### src/rtl/nsa_pkg.sv
// Shared types and constants for the nibble-serial adder.
// Holds the controller state encoding and the nibble width.
package nsa_pkg;

  localparam int NIB_W = 4;

  typedef enum logic [1:0] {
    IDLE = 2'd0,
    BUSY = 2'd1,
    DONE = 2'd2
  } state_t;

endpackage

### src/rtl/csa_nibble.sv
// 4-bit carry-select adder slice: two ripple chains (carry-in 0 and 1) computed
// in parallel, with the real carry-in choosing between them at the output.
module csa_nibble
  import nsa_pkg::*;
(
  input  logic [NIB_W-1:0] a,
  input  logic [NIB_W-1:0] b,
  input  logic             cin,
  output logic [NIB_W-1:0] s,
  output logic             cout
);

  for (genvar gi = 0; gi < 2; gi++) begin : g_chain
    logic [NIB_W-1:0] sum;
    logic             carry;

    always_comb begin
      logic c;
      c   = (gi == 1);
      sum = '0;
      for (int i = 0; i < NIB_W; i++) begin
        sum[i] = a[i] ^ b[i] ^ c;
        c      = (a[i] & b[i]) | (c & (a[i] ^ b[i]));
      end
      carry = c;
    end
  end

  assign s    = cin ? g_chain[1].sum   : g_chain[0].sum;
  assign cout = cin ? g_chain[1].carry : g_chain[0].carry;

endmodule

### src/rtl/nibble_serial_adder.sv
// Serial adder that processes one nibble per clock, LSB nibble first, behind a
// valid/ready handshake on both the operand and result sides.
module nibble_serial_adder
  import nsa_pkg::*;
#(
  parameter int WIDTH = 16
) (
  input  logic             clk,
  input  logic             rst_n,
  input  logic             in_valid,
  output logic             in_ready,
  input  logic [WIDTH-1:0] a,
  input  logic [WIDTH-1:0] b,
  input  logic             cin,
  output logic             out_valid,
  input  logic             out_ready,
  output logic [WIDTH-1:0] s,
  output logic             cout
);

  localparam int NUM_NIB = WIDTH / NIB_W;
  localparam int CNT_W   = $clog2(NUM_NIB);
  localparam logic [CNT_W-1:0] LAST_NIB = CNT_W'(NUM_NIB - 1);

  state_t           state_reg, state_next;
  logic [WIDTH-1:0] a_reg, b_reg, s_reg, s_next;
  logic [CNT_W-1:0] cnt_reg;
  logic             carry_reg;
  logic [NIB_W-1:0] a_nib, b_nib, sum_nib;
  logic             carry_nib;

  assign a_nib = a_reg[cnt_reg*NIB_W +: NIB_W];
  assign b_nib = b_reg[cnt_reg*NIB_W +: NIB_W];

  csa_nibble u_csa (
    .a    (a_nib),
    .b    (b_nib),
    .cin  (carry_reg),
    .s    (sum_nib),
    .cout (carry_nib)
  );

  always_comb begin
    state_next = state_reg;
    in_ready   = 1'b0;
    out_valid  = 1'b0;
    s_next     = s_reg;
    s_next[cnt_reg*NIB_W +: NIB_W] = sum_nib;
    case (state_reg)
      IDLE: begin
        in_ready = 1'b1;
        if (in_valid) state_next = BUSY;
      end
      BUSY: begin
        if (cnt_reg == LAST_NIB) state_next = DONE;
      end
      DONE: begin
        out_valid = 1'b1;
        if (out_ready) state_next = IDLE;
      end
      default: state_next = IDLE;
    endcase
  end

  // carry_reg doubles as the result carry-out once the last nibble is done.
  always_ff @(posedge clk) begin
    if (!rst_n) begin
      state_reg <= IDLE;
      a_reg     <= '0;
      b_reg     <= '0;
      s_reg     <= '0;
      cnt_reg   <= '0;
      carry_reg <= 1'b0;
    end else begin
      state_reg <= state_next;
      case (state_reg)
        IDLE: begin
          if (in_valid) begin
            a_reg     <= a;
            b_reg     <= b;
            carry_reg <= cin;
            cnt_reg   <= '0;
            s_reg     <= '0;
          end
        end
        BUSY: begin
          s_reg     <= s_next;
          carry_reg <= carry_nib;
          cnt_reg   <= cnt_reg + CNT_W'(1);
        end
        default: ;
      endcase
    end
  end

  assign s    = s_reg;
  assign cout = carry_reg;

endmodule

### config.mk
export PLATFORM = ihp-sg13g2
export DESIGN_NAME = nibble_serial_adder
export DESIGN_NICKNAME = d
export VERILOG_FILES = /design/src/rtl/nsa_pkg.sv /design/src/rtl/csa_nibble.sv /design/src/rtl/nibble_serial_adder.sv
export SDC_FILE = /design/constraint.sdc
export NUM_CORES = 1
export LEC_CHECK = 0
export BUFFER_PORTS_ARGS = -buffer_cell sg13g2_buf_2
export CORE_MARGIN = 24
export CORE_UTILIZATION = 57
export CTS_BUF_LIST = sg13g2_buf_4 sg13g2_buf_8
export CTS_CLUSTER_DIAMETER = 200
export DETAILED_ROUTE_END_ITERATION = 10
export PLACE_DENSITY = 0.84
export RECOVER_POWER = 100
export SLEW_MARGIN = 20
export SYNTH_ARGS = -nofsm -noshare
export SYNTH_HDL_FRONTEND = slang
export SYNTH_SLANG_ARGS = --single-unit
export TNS_END_PERCENT = 1
### constraint.sdc
create_clock -name clk -period 1.7 [get_ports clk]
set_input_delay 0.255 -clock clk [delete_from_list [all_inputs] [get_ports clk]]
set_output_delay 0.255 -clock clk [all_outputs]
set_load 0.005 [all_outputs]
Yosys cells after proc, flatten, opt, wreduce, memory -nomap -nowiden. Index checks and enable logic that the tools add are counted.

Register bits after elaboration: 53. Latch bits: 0. RAM bits: 0. ROM bits: 0. Output and inout bits: 19. Word-level logic and storage cells: 66. Memories kept: 0.

Add/subtract/negate cells: 2. $mul: 0. Div/mod/pow operators: 0. Magnitude comparators: 0. Eq/ne operators: 6. Shift operators: 4. Multiplexer cells: 15. Bitwise gates (word level): 28. Reduce and logical (&&, ||, !) cells: 5.

Operator list (count): negator 4 -> 34 bit (1); variable shift 4 x 34 -> 16 bit (first input constant) (1); indexed part select 4 x 34 -> 16 bit (1); case mux 16 bit (2 select lines) (1); indexed part select 16 x 5 -> 4 bit (2); bitwise mux 16 bit (1); 2-to-1 mux 16 bit (1); bitwise AND 1 bit (10); bitwise XOR 1 bit (10); 2-to-1 mux 2 bit (4); OR 1 bit (7); inequality test 2 bit (second input constant) (3); case mux 2 bit (3 select lines) (1); == test 2 bit (second input constant) (2); 2-to-1 mux 1 bit (4); 2-to-1 mux 4 bit (1); case mux 2 bit (2 select lines) (1); AND reduction 2 bit (2); AND reduction 3 bit (1); adder 2 x 1 -> 2 bit (second input constant) (1); == test 2 x 1 -> 1 bit (second input constant) (1); zero test 2 bit (1); case mux 1 bit (2 select lines) (1); nonzero test 2 bit (1); NOT 1 bit (1).

Longest topological paths before layout. Gate-level depths: netlist of run 1.

Depth after elaboration: 12. Mapped depth: 8. Gate-level depth less buffers: 6.

Modules after synthesis. Synthesis of run 1 repeated with hierarchy kept, for this count alone.

Cell total of the unflattened synthesis: 300. Area total of the unflattened synthesis: 5327.0 sq um.

By module, submodules not included: nibble_serial_adder (instances 1, cells each 278, area an instance 5085.7 sq um, seq. area each 2596.4 sq um); csa_nibble (instances 1, cells each 22, area an instance 241.3 sq um, seq. area each 0.0 sq um).

Least setup slack after synthesis of run 1. OpenSTA, ideal clock, no wires.

Kind: flip-flop to flip-flop. Start point: reg cnt_reg[0]. End point: reg s_reg[11] (netlist: s[11]). Setup time: 0.123 ns. Arrival: 1.265 ns. Data required time: 1.577 ns. Slack: 0.311 ns. Stages on the path, launching flop included: 8. Path buffers: 1. Clock period less this slack: 1.389 ns. Cell sequence: dfrbpq_1 buf_16 mux4_1 xor2_1 nor2_1 a221oi_1 nand4_1 mux2_1.

Word-level cells in the longest chain between the ends: 12. Elaborated cells between the ends (all ways): 31. Those cells by class: add/sub (1); shift (4); mux (3); bitwise (23).

RTL lines: start, declared (line nibble_serial_adder.sv:27) `logic [CNT_W-1:0] cnt_reg;`; start signal, assigned (line nibble_serial_adder.sv:89) `cnt_reg <= cnt_reg + CNT_W'(1);`; indexed part select 16 x 5 -> 4 bit, on equally long branches (line nibble_serial_adder.sv:32, nibble_serial_adder.sv:33); bitwise AND 1 bit / bitwise XOR 1 bit (equally long branches); OR 1 bit (line csa_nibble.sv:23) `c = (a[i] & b[i]) | (c & (a[i] ^ b[i]));`; bitwise AND 1 bit (line csa_nibble.sv:23); OR 1 bit (line csa_nibble.sv:23); bitwise AND 1 bit (line csa_nibble.sv:23); OR 1 bit (line csa_nibble.sv:23); bitwise XOR 1 bit (line csa_nibble.sv:22) `sum[i] = a[i] ^ b[i] ^ c;`; 2-to-1 mux 4 bit (line csa_nibble.sv:29) `assign s = cin ? g_chain[1].sum : g_chain[0].sum;`; indexed part select 4 x 34 -> 16 bit (line nibble_serial_adder.sv:48) `s_next[cnt_reg*NIB_W +: NIB_W] = sum_nib;`; bitwise mux 16 bit * (line nibble_serial_adder.sv:48); case mux 16 bit (2 select lines) * (line nibble_serial_adder.sv:76) `case (state_reg)`; end signal, assigned (line nibble_serial_adder.sv:87) `s_reg <= s_next;`; end, declared (line nibble_serial_adder.sv:26) `logic [WIDTH-1:0] a_reg, b_reg, s_reg, s_next;`.

Every way passes the cells marked *; elsewhere a longest branch is shown, timed or not. A chain may end at the register's enable or synchronous reset.

Final worst setup path of run 1.
Start point: reg cnt_reg[0]. End point: reg s_reg[15] (netlist: s[15]).

Same word-level chain as after synthesis.

==> metrics.yaml, run 1 <==
timing.fmax_mhz: 634.2
antenna_found_initial: 0
grt_max_degree: 9
globalplace.congestion: 0.4992
setup_viol: 0
grt_pass1_vias: 2426
r2r-start: "cnt_reg[0]"
wirelength_um: 10110
path_cells: "buf_1, mux4_1, nor2_1, nor3_2, a221oi_1, nand4_1, buf_1, a21o_1"
initial_utilization: 0.5906
cts_resized: 0
track_usage: 0.07097
overflow: 0
whs_endpoint: "a_reg[14]"
start_kind: "flop"
cp.required_ns: 1.82
drc: 0
synth_area_um2: 4990
arrival_ns: 1.70
htree_num_levels: 3
cpPeakStageDelay_ns: 0.34
status: "complete, no violations"
insertion_delay_ns: 0.23
hpwlAfterDp_um: 8408
num_vias: 2439
crit_slowest_cell: "mux4_1"
root_buffer: "buf_4"
worst_pin_slew_ns: 0.3383
core_um2: 8448
reg2reg_slack_ns: 0.12
finalClockSkew_ns: 0.007164
clock_sinks: 53
drt-pass1-iter-count: 4
hold_path.class: "input port to flop"
cts-buffers-inserted: 9
ys_seq_elements: 53
critPathKind: "flop to flop"
cts_tree: "built"
ys_seq_area_frac: 0.5204
endpoint_kind: "flop"
rsz0062_at_grt: "false"
synth_cell_types: 28
holdBufCountCts: 0
maxSlewHeadroom: 0.8651
die_w_um: 141.6
min_from: "a[14]"
crit_top_cell: "buf_1"
fillCellCount: 406
final_antenna_net_count: 0
min_path_cells: 3
yosysWarnings: 1
r2r_cells: 8
drive_above_1_share: 0.1169
synth_area_per_cell_um2: 17.21
hold_viol: 0
rows: 24
cts_max_path_buffers: 2
die_y_um: 141.6
drv_fanout: 0
p_leak_nw: 178.7
grt_pass1_wl_um: 15850
drt-wirelength-per-cell_um: 24.14
area.growth.synth_to_final_pct: 20.51
viasPerCell: 5.821
dp.cells: 406
nWellTaps: 0
port_buffers: 55
ir_worst_vdd_uv: 4611
p_per_area_nw_per_um2: 412.3
die-area_um2: 20040
fin_setup_tns_ns: 0
io_pins: 56
maxCapViolCount: 0
drt_iter0_drc: 121
period_minus_slack_ns: 1.577
stdcell_count: 419
finalCritPeriodShare: 0.9275
maxSlewViolCount: 0
clk_pin_slew_ns: 0.05
r2r_end: "s[15]"
path_max_fanout: 6
diodes: 0
syn_inst: 290
fin_nets: 455
metal layers:
layer | vias to the layer above | global-route usage | wire [um]
Metal5 | - | 0 | 11
Metal4 | 2 | 0 | 292
Metal3 | 55 | 0.09857 | 4090
Metal2 | 1107 | 0.1973 | 5719
Metal1 | 1275 | - | -
layout make-up:
cell class,count,area (um2),share of cell area
clock inverter,3,16.33,0.002716
tie,53,384.7,0.06397
sequential,53,2596,0.4318
timing repair buffer,87,702.2,0.1168
clock buffer,9,130.6,0.02173
inverter,5,27.22,0.004526
multi-input combinational,209,2156,0.3585
kinds of logic (layout without fill, tap and decap cells):
kind of cell / Yosys count / in the layout / synth area share
other cells: 1 / 53 / 0.001455
simple gates: 129 / 129 / 0.2207
xor+xnor: 7 / 7 / 0.02036
flops: 53 / 53 / 0.5204
compound gates: 64 / 64 / 0.1261
mux: 9 / 9 / 0.06473
buf+inv: 27 / 104 / 0.04618
cell usage after synthesis:
cell / number / area, um2
dfrbpq_1: 53 / 2596
a21oi_1: 44 / 399.2
nand2_1: 44 / 319.3
nand3_1: 41 / 372.0
buf_1: 18 / 130.6
nor2_1: 17 / 123.4
mux4_1: 8 / 304.8
nand2b_1: 6 / 54.43
o21ai_1: 6 / 54.43
xnor2_1: 6 / 87.09
a21o_1: 5 / 63.50
a22oi_1: 5 / 54.24
and3_1: 5 / 63.50
inv_1: 5 / 27.22
a221oi_1: 4 / 58.06
nand4_1: 4 / 43.55
nor3_1: 4 / 36.29
buf_2: 3 / 27.22
and2_1: 2 / 18.14
or2_1: 2 / 18.14
buf_16: 1 / 45.36
mux2_1: 1 / 18.14
nand3b_1: 1 / 12.70
nor3_2: 1 / 16.33
nor4_1: 1 / 10.89
or3_1: 1 / 12.70
tiehi: 1 / 7.258
xor2_1: 1 / 14.52
worst max-delay path by stage:
stage | to | cells after the start | from
4_1_cts | s[11] | 7 | cnt_reg[0]
2_1_floorplan | s[11] | 7 | cnt_reg[0]
3_3_place_gp | s[11] | 7 | cnt_reg[0]
6_report | s[15] | 8 | cnt_reg[0]
3_5_place_dp | s[11] | 7 | cnt_reg[0]
5_1_grt | in_ready | 5 | state_reg[0]
report_power, final:
group	switching [mW]	internal, mW
logic	0.146	0.106
clock network	0.254	0.201
registers	0.0251	1.75
total	0.425	2.05
worst max-delay path, delay by kind of cell (launching register included):
family,cells,cell delay (ns)
buf+inv,2,0.29
simple gates,3,0.31
flops,1,0.26
mux,1,0.34
compound gates,2,0.28
layout by cell type (no fill, tap or decap), types with 2 or more instances in the layout:
| cell type | n |
|---|---|
| a21o_1 | 5 |
| and3_1 | 5 |
| nand3_1 | 41 |
| buf_1 | 48 |
| tiehi | 53 |
| a221oi_1 | 4 |
| a22oi_1 | 5 |
| or2_1 | 2 |
| nor3_1 | 4 |
| buf_4 | 9 |
| mux4_1 | 8 |
| buf_2 | 39 |
| nand2b_1 | 6 |
| and2_1 | 2 |
| xnor2_1 | 6 |
| nor2_1 | 17 |
| nand4_1 | 4 |
| o21ai_1 | 6 |
| dfrbpq_1 | 53 |
| inv_1 | 8 |
| nand2_1 | 44 |
| a21oi_1 | 44 |
through the flow:
stage          power (mW)  utilization  worst slack [ns]  hold slack (ns)  instance area, um2
3_3_place_gp        2.033       0.6980            0.1813           0.2757                5897
5_1_grt             2.566       0.7118           0.05403           0.1781                6013
3_5_place_dp        2.044       0.6980           0.09925           0.2835                5897
2_1_floorplan       1.956            -            0.3112           0.2742                5367
6_report            2.479       0.7118            0.1233           0.1967                6013
4_1_cts             2.486       0.7154           0.08774           0.1888                6044
repair_timing:
action                                  in CTS  in global routing
endpoints found under the hold margin        0                  0
endpoints found under the setup margin       0                  3
setup buffers                                0                  1
Note: power is estimated with default switching activity, not from simulation.
==> run 2: changes to the inputs <==
--- a/config.mk
+++ b/config.mk
@@ -6,8 +6,10 @@
 export NUM_CORES = 1
 export LEC_CHECK = 0
 export BUFFER_PORTS_ARGS = -buffer_cell sg13g2_buf_2
+export CELL_PAD_IN_SITES_DETAIL_PLACEMENT = 2
+export CELL_PAD_IN_SITES_GLOBAL_PLACEMENT = 2
 export CORE_MARGIN = 24
-export CORE_UTILIZATION = 57
+export CORE_UTILIZATION = 38
 export CTS_BUF_LIST = sg13g2_buf_4 sg13g2_buf_8
 export CTS_CLUSTER_DIAMETER = 200
 export DETAILED_ROUTE_END_ITERATION = 10
==> constraint.sdc (replaced) <==
create_clock -name clk -period 1.7 [get_ports clk]
set_input_delay 0.255 -clock clk [delete_from_list [all_inputs] [get_ports clk]]
set_output_delay 0.255 -clock clk [all_outputs]
set_load 0.05 [all_outputs]
==> run 2 against run 1 <==
  * Worst hold slack worse by 0.0033 ns
  * Via count down 2.4%
  * First-iteration DRC count up 12%
  * Global-route usage down 0.77 points
  * Count of clock-buffer cells in the layout unchanged
  * Clock power up 2%
  * Sequential share of layout area up 0.11 points
  * Power up 1.3%
  * Fmax up 0.61%
  * Non-clock buffer count down 3
  * Utilization down 23 points
  * Critical path depth unchanged
  * Largest cell class unchanged
==> metrics.yaml, run 2 (synthesis results as in run 1) <==
globalplace.congestion: 0.5001
die-area_um2: 26440
hold_path.class: "input port to flop"
arrival_ns: 1.69
timing.fmax_mhz: 638.1
clock_sinks: 53
drive_above_1_share: 0.1130
htree_num_levels: 3
maxSlewHeadroom: 0.8576
power_frac_seq: 0.706
die_y_um: 162.6
hpwlAfterDp_um: 9959
endpoint_kind: "flop"
swShare: 0.1825
drc: 0
rsz0062_at_grt: "false"
period_minus_slack_ns: 1.567
cts_tree: "built"
drv_fanout: 0
port_buffers: 55
critPathKind: "flop to flop"
internal-power_mw: 2.053
grt_max_degree: 9
hold_viol: 0
viasPerCell: 5.724
cts-buffers-inserted: 9
nWellTaps: 0
cp.required_ns: 1.82
num_vias: 2381
die_w_um: 162.6
drt_iter0_drc: 135
setup_viol: 0
total_power_mw: 2.512
initial_utilization: 0.3984
utilization: 0.4793
finalClockSkew_ns: 0.003277
cts_max_path_buffers: 2
final_cell_mix: "tiehi (53), dfrbpq_1 (52), buf_1 (48)"
core_um2: 12520
switchingPower_mw: 0.4585
final_common_cell: "tiehi"
worst_pin_slew_ns: 0.3569
drt-pass1-iter-count: 4
wirelength_um: 11840
status: "complete, no violations"
maxCapViolCount: 0
area.growth.synth_to_final_pct: 20.29
maxSlewViolCount: 0
drt-wirelength-per-cell_um: 28.47
clk_pin_slew_ns: 0.05
p_leak_nw: 413.0
track_usage: 0.06324
rows: 29
insertion_delay_ns: 0.23
combPwrFrac: 0.109
fin_nets: 452
ir_worst_vdd_uv: 3909
diodes: 0
finalCritPeriodShare: 0.9219
io_pins: 56
final_antenna_net_count: 0
p_per_area_nw_per_um2: 418.6
start_kind: "flop"
path_max_fanout: 6
reg2reg_slack_ns: 0.13
grt_pass1_wl_um: 18730
p_clk_frac: 0.185
antenna_found_initial: 0
overflow: 0
whs_ns: 0.1934
grt_pass1_vias: 2713
root_buffer: "buf_4"
run 2: cell count changes in the layout (fill, tap and decap cells not counted), sizes merged:
cell  delta
buf      -3
run 2: worst paths after layout:
| check | startpoint | end | depth (start not counted) |
|---|---|---|---|
| setup / recovery | cnt_reg[0] | s[11] | 8 |
| hold / removal | a[5] | a_reg[5] | 3 |
| setup reg to reg | cnt_reg[0] | s[11] | 8 |
| hold reg to reg | s[6] | s[6] | 2 |
run 2: cell type report:
cell class                 instances  area [um2]
tie                               53       384.7
fill                             852        6521
multi-input combinational        209        2156
clock inverter                     3       16.33
timing repair buffer              84       689.5
inverter                           5       27.22
clock buffer                       9       130.6
sequential                        53        2598
run 2: repair_timing:
item | CTS | global route
pin swaps | 1 | 0
resized for setup | 0 | 1
endpoints found under the setup margin | 4 | 4
setup buffers | 1 | 0
hold buffers | 0 | 0
run 2: per-layer routing:
metal   vias to the layer above  global-route usage  wire [um]
Metal5                        -                   0          0
Metal2                     1088              0.1691       6880
Metal4                        0            0.002062        197
Metal3                       21             0.09098       4765
Metal1                     1272                   -          -
run 2: power by group through the flow:
| stage | sequential [mW] | combinational (mW) | clock [mW] |
|---|---|---|---|
| after detailed placement | 1.80 | 0.276 | 0 |
| after CTS | 1.77 | 0.282 | 0.486 |
| after global placement | 1.80 | 0.264 | 0 |
| after floorplan | 1.80 | 0.176 | 0 |
| final | 1.77 | 0.274 | 0.465 |
| after global routing | 1.77 | 0.308 | 0.530 |
run 2: critical path, cell delays in order, from the launching register on:
cell and delay, ns:
dfrbpq_2 0.27, buf_8 0.12, mux4_1 0.27, a21oi_1 0.15
nor3_2 0.10, a221oi_1 0.17, nand4_1 0.11, buf_1 0.13
mux2_1 0.13
run 2: through the flow:
stage / instances / setup slack, ns / setup TNS (ns) / instance area (um2)
2_1_floorplan: 342 / 0.3112 / 0 / 5367
3_3_place_gp: 403 / 0.07317 / 0 / 5882
3_5_place_dp: 403 / -0.01775 / -0.02409 / 5882
4_1_cts: 416 / 0.07372 / 0 / 6044
5_1_grt: 416 / 0.03103 / 0 / 6002
6_report: 416 / 0.1328 / 0 / 6002
==> run 3: changes to the inputs <==
--- a/config.mk
+++ b/config.mk
@@ -10,7 +10,7 @@
 export CELL_PAD_IN_SITES_GLOBAL_PLACEMENT = 2
 export CORE_MARGIN = 24
 export CORE_UTILIZATION = 38
-export CTS_BUF_LIST = sg13g2_buf_4 sg13g2_buf_8
+export CTS_BUF_LIST = sg13g2_buf_8
 export CTS_CLUSTER_DIAMETER = 200
 export DETAILED_ROUTE_END_ITERATION = 10
 export PLACE_DENSITY = 0.84
@@ -19,4 +19,4 @@
 export SYNTH_ARGS = -nofsm -noshare
 export SYNTH_HDL_FRONTEND = slang
 export SYNTH_SLANG_ARGS = --single-unit
-export TNS_END_PERCENT = 1
+export TNS_END_PERCENT = 20
==> run 3 against run 2 <==
  * Final cell count stayed put
  * Via count is 0.50% lower
  * Flip-flop and latch count stayed put
  * Global-route usage is 0.14 points higher
  * Clock skew is 0.0013 ns lower
  * Critical endpoint unchanged
  * Largest power group unchanged
==> metrics.yaml, run 3 (synthesis results as in run 1) <==
status: "complete, no violations"
holdBufCountCts: 0
finalCritPeriodShare: 0.9255
cts_max_path_buffers: 2
internal-power_mw: 2.258
die-area_um2: 26440
grt_max_degree: 9
dr_wl_metal4_um: 150
root_buffer: "buf_8"
overflow: 0
drc: 0
worst_pin_slew_ns: 0.3748
swShare: 0.1821
die_y_um: 162.6
arrival_ns: 1.63
drv_fanout: 0
num_vias: 2369
drive_above_1_share: 0.1154
cts-buffers-inserted: 9
pre_cts_ws_ns: -0.01775
power_frac_seq: 0.645
wirelength_um: 11970
nWellTaps: 0
fin_nets: 452
final_cell_mix: "tiehi (53), dfrbpq_1 (52), buf_1 (47)"
cp.required_ns: 1.76
globalplace.congestion: 0.5001
path_max_fanout: 6
final_antenna_net_count: 0
final_common_cell: "tiehi"
io_pins: 56
area.growth.synth_to_final_pct: 22.07
core_um2: 12520
grt_pass1_vias: 2725
period_minus_slack_ns: 1.573
drt-wirelength-per-cell_um: 28.77
clk_pin_slew_ns: 0.03
rows: 29
route.metal3.wl_um: 4755
clock_sinks: 53
ir_worst_vdd_uv: 4273
viasPerCell: 5.695
hold_path.class: "input port to flop"
hpwlAfterDp_um: 9959
start_kind: "flop"
drt_iter0_drc: 154
critPathKind: "flop to flop"
diodes: 0
wl_metal2_um: 7061
insertion_delay_ns: 0.18
cts_tree: "built"
hold_viol: 0
initial_utilization: 0.3984
fin_setup_tns_ns: 0
total_power_mw: 2.762
combPwrFrac: 0.101
drt-pass1-iter-count: 4
maxSlewHeadroom: 0.8505
rsz0062_at_grt: "false"
die_w_um: 162.6
p_leak_nw: 410.9
finalClockSkew_ns: 0.001999
p_per_area_nw_per_um2: 453.4
grt_pass1_wl_um: 18970
port_buffers: 55
track_usage: 0.06459
htree_num_levels: 3
antenna_found_initial: 0
timing.fmax_mhz: 635.6
setup_slack_ns: 0.1266
maxSlewViolCount: 0
switchingPower_mw: 0.5029
maxCapViolCount: 0
p_clk_frac: 0.254
setup_viol: 0
endpoint_kind: "flop"
-- run 3: changes by cell type in the layout (fill, tap and decap cells not counted) --
cell	previous run	this run
buf_8	1	10
buf_1	48	47
buf_4	9	1
-- run 3: power by group through the flow --
stage | Combinational, mW | Clock (mW) | Sequential, mW
global route | 0.312 | 0.765 | 1.78
detailed placement | 0.276 | 0 | 1.80
finish | 0.278 | 0.703 | 1.78
CTS | 0.283 | 0.715 | 1.78
floorplan | 0.176 | 0 | 1.80
global placement | 0.264 | 0 | 1.80
-- run 3: worst paths after layout --
kind                   start  endpoint  slack [ns]  depth (start not counted)
setup reg to reg  cnt_reg[0]     s[11]        0.13                          8
hold / removal          b[5]  b_reg[5]        0.25                          3
hold reg to reg         s[6]      s[6]        0.29                          2
setup / recovery  cnt_reg[0]     s[11]        0.13                          8
-- run 3: worst max-delay path, stage by stage, from the launching register on --
cell and delay, ns:
dfrbpq_2 0.26, buf_8 0.12, mux4_1 0.28, a21oi_1 0.16
nor3_2 0.10, a221oi_1 0.17, nand4_1 0.13, buf_4 0.12
mux2_1 0.11
-- run 3: area by class of cell --
cell class	count	area (um2)
Fill cell	849	6432
Sequential cell	53	2598
Multi-Input combinational cell	209	2156
Timing Repair Buffer	84	696.7
Tie cell	53	384.7
Clock buffer	9	212.3
Inverter	5	27.22
Clock inverter	3	16.33
-- run 3: timing repair --
item / in CTS / in global routing
setup buffers: 1 / 0
setup endpoints to repair: 4 / 5
pin swaps: 1 / 0
resized for setup: 0 / 1
hold endpoints to repair: 0 / 0
-- run 3: through the flow --
stage	utilization	hold WS (ns)	std cells	area (um2)
final	0.4864	0.2487	416	6091
after global routing	0.4864	0.2404	416	6091
after CTS	0.4891	0.2416	416	6125
after detailed placement	0.4697	0.2902	403	5882
after global placement	0.4697	0.2800	403	5882
after floorplan	-	0.2774	342	5367
-- run 3: routing by layer --
| layer | part of all wire | GRT usage |
|---|---|---|
| Metal5 | 0 | 0 |
| Metal2 | 0.59 | 0.1754 |
| Metal4 | 0.013 | 0.001203 |
| Metal3 | 0.40 | 0.09151 |
